<file path="src/rtl/lanzones_pkg.sv">
// Shared decode constants, FSM state encoding and immediate helpers for the
// lanzones multi-cycle RV32I-subset core.
package lanzones_pkg;

    localparam logic [6:0] OP_LOAD = 7'b0000011;
    localparam logic [6:0] OP_IMM  = 7'b0010011;
    localparam logic [6:0] OP_REG  = 7'b0110011;
    localparam logic [6:0] OP_LUI  = 7'b0110111;

    localparam logic [2:0] F3_LW   = 3'b010;
    localparam logic [2:0] F3_ADDI = 3'b000;
    localparam logic [2:0] F3_ADD  = 3'b000;
    localparam logic [6:0] F7_ADD  = 7'b0000000;

    typedef enum logic [2:0] {
        IDLE,
        FETCH,
        FWAIT,
        EXEC,
        LREQ,
        LWAIT
    } state_t;

    function automatic logic [31:0] imm_i(input logic [31:0] ir);
        return {{20{ir[31]}}, ir[31:20]};
    endfunction

    function automatic logic [31:0] imm_u(input logic [31:0] ir);
        return {ir[31:12], 12'b0};
    endfunction

    // Byte address to word address; the low two bits are simply dropped.
    function automatic logic [31:0] word_addr(input logic [31:0] byte_addr);
        return byte_addr >> 2;
    endfunction

endpackage

</file>
<file path="src/rtl/lanzones_regfile.sv">
// 32 x 32-bit register file: two asynchronous read ports, one synchronous
// write port, x0 reads as zero and ignores writes.
module lanzones_regfile
    import lanzones_pkg::*;
(
    input  logic        clk,
    input  logic        rstn,
    input  logic [4:0]  ra1,
    input  logic [4:0]  ra2,
    output logic [31:0] rd1,
    output logic [31:0] rd2,
    input  logic        we,
    input  logic [4:0]  wa,
    input  logic [31:0] wd
);

    logic [31:0] regs [0:31];

    // Whole array clears on reset, so this stays in flops rather than RAM.
    always_ff @(posedge clk) begin
        if (!rstn) begin
            for (int i = 0; i < 32; i++) begin
                regs[i] <= '0;
            end
        end else if (we && (wa != 5'd0)) begin
            regs[wa] <= wd;
        end
    end

    assign rd1 = (ra1 == 5'd0) ? 32'd0 : regs[ra1];
    assign rd2 = (ra2 == 5'd0) ? 32'd0 : regs[ra2];

endmodule

</file>
<file path="src/rtl/lanzones.sv">
// Multi-cycle core executing LW/ADDI/ADD/LUI (everything else is a NOP) over a
// single shared word-addressed read port to a synchronous ROM.
module lanzones
    import lanzones_pkg::*;
#(
    parameter logic [31:0] RESET_PC = 32'h0000_0000
)
(
    input  logic        clk,
    input  logic        rstn,
    input  logic        LEn,
    output logic        RRdy,
    output logic [31:0] RAddr,
    input  logic        RVld,
    input  logic [31:0] RData
);

    state_t      state_reg, state_next;
    logic [31:0] pc_reg, pc_next;
    logic [31:0] ir_reg, ir_next;
    logic [31:0] raddr_reg, raddr_next;

    logic [31:0] rs1_data, rs2_data;
    logic        we;
    logic [31:0] wd;
    logic        retire;

    logic [6:0]  opcode;
    logic [2:0]  funct3;
    logic [6:0]  funct7;
    logic        is_lw, is_addi, is_add, is_lui;

    assign opcode  = ir_reg[6:0];
    assign funct3  = ir_reg[14:12];
    assign funct7  = ir_reg[31:25];
    assign is_lw   = (opcode == OP_LOAD) && (funct3 == F3_LW);
    assign is_addi = (opcode == OP_IMM)  && (funct3 == F3_ADDI);
    assign is_add  = (opcode == OP_REG)  && (funct3 == F3_ADD) && (funct7 == F7_ADD);
    assign is_lui  = (opcode == OP_LUI);

    lanzones_regfile u_regfile (
        .clk  (clk),
        .rstn (rstn),
        .ra1  (ir_reg[19:15]),
        .ra2  (ir_reg[24:20]),
        .rd1  (rs1_data),
        .rd2  (rs2_data),
        .we   (we),
        .wa   (ir_reg[11:7]),
        .wd   (wd)
    );

    always_ff @(posedge clk) begin
        if (!rstn) begin
            state_reg <= IDLE;
            pc_reg    <= RESET_PC;
            ir_reg    <= '0;
            raddr_reg <= '0;
        end else begin
            state_reg <= state_next;
            pc_reg    <= pc_next;
            ir_reg    <= ir_next;
            raddr_reg <= raddr_next;
        end
    end

    // RAddr is registered and only reloaded on entry to FETCH/LREQ, which keeps
    // it stable for the whole request/response window.
    always_comb begin
        state_next = state_reg;
        pc_next    = pc_reg;
        ir_next    = ir_reg;
        raddr_next = raddr_reg;
        RRdy       = 1'b0;
        we         = 1'b0;
        wd         = '0;
        retire     = 1'b0;

        case (state_reg)
            IDLE: begin
                if (LEn) begin
                    state_next = FETCH;
                    raddr_next = word_addr(pc_reg);
                end
            end
            FETCH: begin
                RRdy       = 1'b1;
                state_next = FWAIT;
            end
            FWAIT: begin
                if (RVld) begin
                    ir_next    = RData;
                    state_next = EXEC;
                end
            end
            EXEC: begin
                if (is_lw) begin
                    raddr_next = word_addr(rs1_data + imm_i(ir_reg));
                    state_next = LREQ;
                end else begin
                    we     = is_addi || is_add || is_lui;
                    retire = 1'b1;
                    if (is_lui) begin
                        wd = imm_u(ir_reg);
                    end else if (is_add) begin
                        wd = rs1_data + rs2_data;
                    end else begin
                        wd = rs1_data + imm_i(ir_reg);
                    end
                end
            end
            LREQ: begin
                RRdy       = 1'b1;
                state_next = LWAIT;
            end
            LWAIT: begin
                if (RVld) begin
                    we     = 1'b1;
                    wd     = RData;
                    retire = 1'b1;
                end
            end
            default: state_next = IDLE;
        endcase

        if (retire) begin
            pc_next = pc_reg + 32'd4;
            if (LEn) begin
                state_next = FETCH;
                raddr_next = word_addr(pc_reg + 32'd4);
            end else begin
                state_next = IDLE;
            end
        end
    end

    assign RAddr = raddr_reg;

endmodule

</file>
<file path="config.mk">
export PLATFORM = ihp-sg13g2
export DESIGN_NAME = lanzones
export DESIGN_NICKNAME = d
export VERILOG_FILES = /design/src/rtl/lanzones_pkg.sv /design/src/rtl/lanzones_regfile.sv /design/src/rtl/lanzones.sv
export SDC_FILE = /design/constraint.sdc
export NUM_CORES = 2
export LEC_CHECK = 0
export BUFFER_PORTS_ARGS = -buffer_cell sg13g2_buf_2
export CAP_MARGIN = 20
export CORE_MARGIN = 24
export CORE_UTILIZATION = 50
export CTS_CLUSTER_SIZE = 8
export DETAILED_ROUTE_END_ITERATION = 8
export PLACE_DENSITY = 0.79
export REMOVE_ABC_BUFFERS = 1
export SLEW_MARGIN = 40
export SYNTH_ARGS = -nofsm -noshare
export SYNTH_HDL_FRONTEND = slang
export SYNTH_SLANG_ARGS = --single-unit
</file>
<file path="constraint.sdc">
create_clock -name clk -period 4.5 [get_ports clk]
set_input_delay 0.9 -clock clk [delete_from_list [all_inputs] [get_ports clk]]
set_output_delay 0.9 -clock clk [all_outputs]
set_load 0.02 [all_outputs]
</file>
-- Word-level counts from Yosys, hierarchy flattened
Memories as Yosys holds them, arrays and structs flattened. A register that Yosys moved wholly into a read port is not among the register bits.
Cells that the tools add are included.
- memories: 1
- output and inout bits: 33
- bits in registers: 99
- bits of input ports: 36
- RAM bits: 1024
- memories (memory ; words ; width ; rd ports ; clocked after Yosys merged registers in ; write ports ; RTL line ; text):
    u_regfile.regs ; 32 ; 32 ; 2 ; 2 ; 32 ; lanzones_regfile.sv:17 ; logic [31:0] regs [0:31];
- multiplexer cells: 35
- add/sub/neg operators: 3
- equality and inequality tests: 14
- reductions and logical operators: 17
- operators by type and width (cell ; count):
    2-to-1 mux 32 bit ; 11
    one-hot mux 32 bit (2 select lines) ; 2
    adder 32 bit ; 2
    adder 32 x 3 -> 32 bit, second input constant ; 1
    OR reduction 32 bit ; 1
    2-to-1 mux 5 bit ; 5
    one-hot mux 3 bit (6 select lines) ; 1
    == test 7 x 6 -> 1 bit, second input constant ; 2
    2-to-1 mux 3 bit ; 4
    zero test 5 bit ; 2
    2-to-1 mux 1 bit ; 10
    == test 3 x 2 -> 1 bit, second input constant ; 3
    != test 3 bit, second input constant ; 3
    == test 7 x 2 -> 1 bit, second input constant ; 1
    == test 7 x 5 -> 1 bit, second input constant ; 1
    zero test 7 bit ; 1
    == test 3 bit, second input constant ; 2
    zero test 3 bit ; 2
    logical AND 1 bit ; 5
    nonzero test 5 bit ; 1
    one-hot mux 1 bit (2 select lines) ; 2
    AND reduction 4 bit ; 1
    == test 3 x 1 -> 1 bit, second input constant ; 1
    logical OR 1 bit ; 2
    other kinds (3) ; 3

-- Longest topological paths before layout
- depth in word-level cells: 13
- mapped depth: 31

-- Cells and area by module
Synthesis repeated with hierarchy kept, for this count alone.
- cell total of the unflattened synthesis: 7052
- area, all modules: 123631.8 um^2
- modules (own cells, without submodules) (module ; area an instance (um^2) ; times used ; cells each):
    lanzones_regfile ; 107867.3 ; 1 ; 5875
    lanzones ; 15764.5 ; 1 ; 1177

-- Least setup slack after synthesis
Ideal clock, no wire load.
- kind: reg-to-reg
- from: register with a tool-made name
- to: memory u_regfile.regs[10][31]
- arrival: 3.249 ns
- setup time: 0.127 ns
- clock period less this slack: 3.376 ns
- required time: 4.373 ns
- buffers on the path: 8
- slack: 1.124 ns
- stages on the path, launching flop included: 26
- cells stage by stage: dfrbpq_1 > buf_8 > buf_8 > buf_8 > buf_4 > mux4_1 > mux4_1 > a21o_1 > buf_2 > or2_1 > and3_2 > a221oi_1 > o21ai_1 > o21ai_1 > a22oi_1 > nor4_1 > nor4_2 > buf_8 > a21oi_2 > or3_1 > a21oi_1 > nor4_2 > mux2_1 > buf_8 > buf_16 > o21ai_1
- RTL lines (what ; RTL line):
    to (decl) ; lanzones_regfile.sv:17

==> out/results.txt <==
Antenna violations before repair -> 0
Hold_sp -> RAddr[31]
Clk pwr share -> 38.4%
Starting DRT DRC Count -> 5671
Slew Viols, Final -> 0
Routed WL -> 316 mm
Antenna-violating nets left -> 0
Slew @ Worst Pin -> 0.962 ns
Combinational Power Share -> 8.2%
Vias in the first global route -> 54400
Routed vias -> 57700
Most frequent cells in the layout -> tiehi (1099), dfrbpq_1 (1096), o21ai_1 (1026)
Distinct cells, synth -> 41
Synth-to-Final Area Change -> 15.6%
Largest net degree at the start of global routing -> 17
Min-Delay Path Class -> flop to flop
Kind of start point of the critical path -> flop
CTS Buf Count -> 187
First-pass GRT wire length -> 452 mm
Final total power -> 25.0 mW
Ratio of cells with drive above 1 in the final layout -> 6.72%
Place WS -> 0.00544 ns
Initial Util -> 50.3%
H-tree levels -> 5
Final setup vio count -> 0
Clock sink count -> 1099
Placed cells -> 7603
Crit path required time -> 4.78 ns
CTS root buffer -> buf_16
Gpl congestion -> 0.549
Worst VDD drop -> 11.3 mV
Yosys warnings -> 1
1st-pass router iterations -> 7
Post-Syn Area -> 119000 um2
CTS Hold Bufs -> 0
CTS tree -> done
Gr usage total -> 13.7%
F_max -> 228 MHz
Seq pwr share -> 53.4%
Seq/Total Area, Yosys -> 45.4%
Row Count -> 128
Final Hold Vio Count -> 0
Final Util -> 58.2%
Min Hold Slack -> 0.282 ns
Critical Path Slowest Stage Cell -> mux2_2
WP data arrival -> 4.66 ns
Final std cells w/o fill -> 7817
IO Count -> 69
Kind of critical path -> flop to flop
CP dominant cell by count -> buf_2
P per Cell Area -> 182 nW/um2
Max Cap Viol -> 0
Internal -> 20.7 mW
Setup ws final -> 0.122 ns
Slew headroom -> 61.6%
Post-layout minimum cycle time -> 4.38 ns
Largest register FFs -> 992
Total die area -> 286000 um2
Max-fanout violation count -> 1
#FFs+latches synth -> 1099
Most common cell after layout, fill and taps aside -> tiehi
Post-DP HPWL -> 245 mm
Clock Pin Slew Worst Setup and Hold Paths -> 0.02 ns
Avg WL per Cell -> 40.5 um
Net count reported at finish -> 7841
Worst-skew pair later-pin latency -> 0.43 ns
Failing checks -> fanout limit
Crit end category -> flop
Die width -> 535 um
Slowest stage delay, CP -> 0.29 ns
Die Ht -> 535 um
Sw frac -> 17.1%
Total gr overflow -> 0
Clock skew -> 0.0188 ns
Status -> complete, but fails checks
Cells after Synth -> 6153
Longest Clk Path Bufs -> 4
Via/cell ratio -> 7.38
Core ar. -> 235000 um2
Net Sw Power -> 4.28 mW
Average size of a mapped cell -> 19.3 um2
Drt drc -> 0
PortBufs -> 68
Critical path peak fanout -> 8
Well Taps -> 0
Leakage -> 7050 nW
Final worst path period share -> 97.3%
-- synth_stat cells (all sizes together) --
master / instances / area (um2)
a21o: 27 / 343
a21oi: 119 / 1100
a221oi: 93 / 1350
a22oi: 120 / 1300
and2: 76 / 689
and3: 15 / 191
and4: 6 / 87.1
buf: 834 / 8520
dfrbpq: 1099 / 53800
inv: 95 / 528
mux2: 228 / 4140
mux4: 514 / 19600
nand2: 289 / 2100
nand2b: 98 / 889
nand3: 983 / 8920
nand3b: 11 / 140
nand4: 25 / 272
nor2: 186 / 1370
nor2b: 41 / 379
nor3: 48 / 464
nor4: 20 / 283
o21ai: 1026 / 9310
or2: 27 / 245
or3: 11 / 140
or4: 5 / 72.6
tiehi: 1 / 7.26
xnor2: 107 / 1550
xor2: 49 / 711
-- power groups by stage --
| stage | clock (mW) | combinational, mW | sequential, mW |
|---|---|---|---|
| floorplan | 0 | 2.07 | 13.6 |
| global placement | 0 | 1.96 | 13.5 |
| detailed placement | 0 | 1.98 | 13.5 |
| CTS | 9.54 | 1.98 | 13.4 |
| global route | 9.90 | 2.13 | 13.3 |
| finish | 9.61 | 2.05 | 13.3 |
-- per-layer routing --
| metal | track usage [%] | vias to the layer above | routed length (um) | share of wire (%) |
|---|---|---|---|---|
| Metal5 | 0.429 | - | 4240 | 1.3 |
| Metal3 | 22.1 | 3885 | 140000 | 44 |
| Metal1 | - | 26300 | - | - |
| Metal4 | 1.50 | 173 | 31600 | 10 |
| Metal2 | 31.9 | 27300 | 141000 | 45 |
-- through the flow --
step / instance area (um2) / setup TNS (ns)
after floorplan: 118000 / -6356.74
after CTS: 137000 / 0
final: 137000 / 0
after detailed placement: 128000 / 0
after global placement: 128000 / 0
after global routing: 137000 / -0.113
-- cell type report --
class | instances | area [um2]
multi-input cells | 4124 | 55600
tie cells | 1099 | 7980
fillers | 11500 | 98400
diodes | 3 | 16.3
flip-flops and latches | 1099 | 53800
inverters | 95 | 532
repair buffers | 1199 | 10100
clock buffers | 198 | 8980
-- worst max-delay path, delay by kind of cell (launching register included) --
family | cells | cell delay [ns]
simple gates | 7 | 1.09
compound gates | 6 | 0.71
mux | 4 | 0.82
buf+inv | 9 | 1.40
flops | 1 | 0.21
-- kinds of logic (layout without fill, tap and decap cells) --
group / count (synthesis) / after routing / share of synthesized area [%]
AOI/OAI and AO/OA: 1385 / 1385 / 11.3
and+or+nand+nor: 1841 / 1841 / 13.7
xor gates and xnor gates: 156 / 156 / 1.91
muxes: 742 / 742 / 20.0
DFF: 1099 / 1099 / 45.4
buffers and inverters: 929 / 1492 / 7.64
other: 1 / 1102 / 0.00612
-- what timing repair did --
| item | in CTS | in global routing |
|---|---|---|
| endpoints found under the setup margin | 1 | 394 |
| gates resized for setup | 1 | 17 |
| cloned | 0 | 0 |
| pin swaps | 0 | 8 |
| setup buffers | 0 | 13 |
-- worst paths after layout --
kind / end / slack, ns / cells after the start
max: u_regfile.regs[31][31] / 0.12 / 26
min: RAddr[31] / 0.28 / 1
max reg2reg: u_regfile.regs[31][31] / 0.12 / 26
min reg2reg: RAddr[31] / 0.28 / 1
Power figures use the tool's default switching activity.
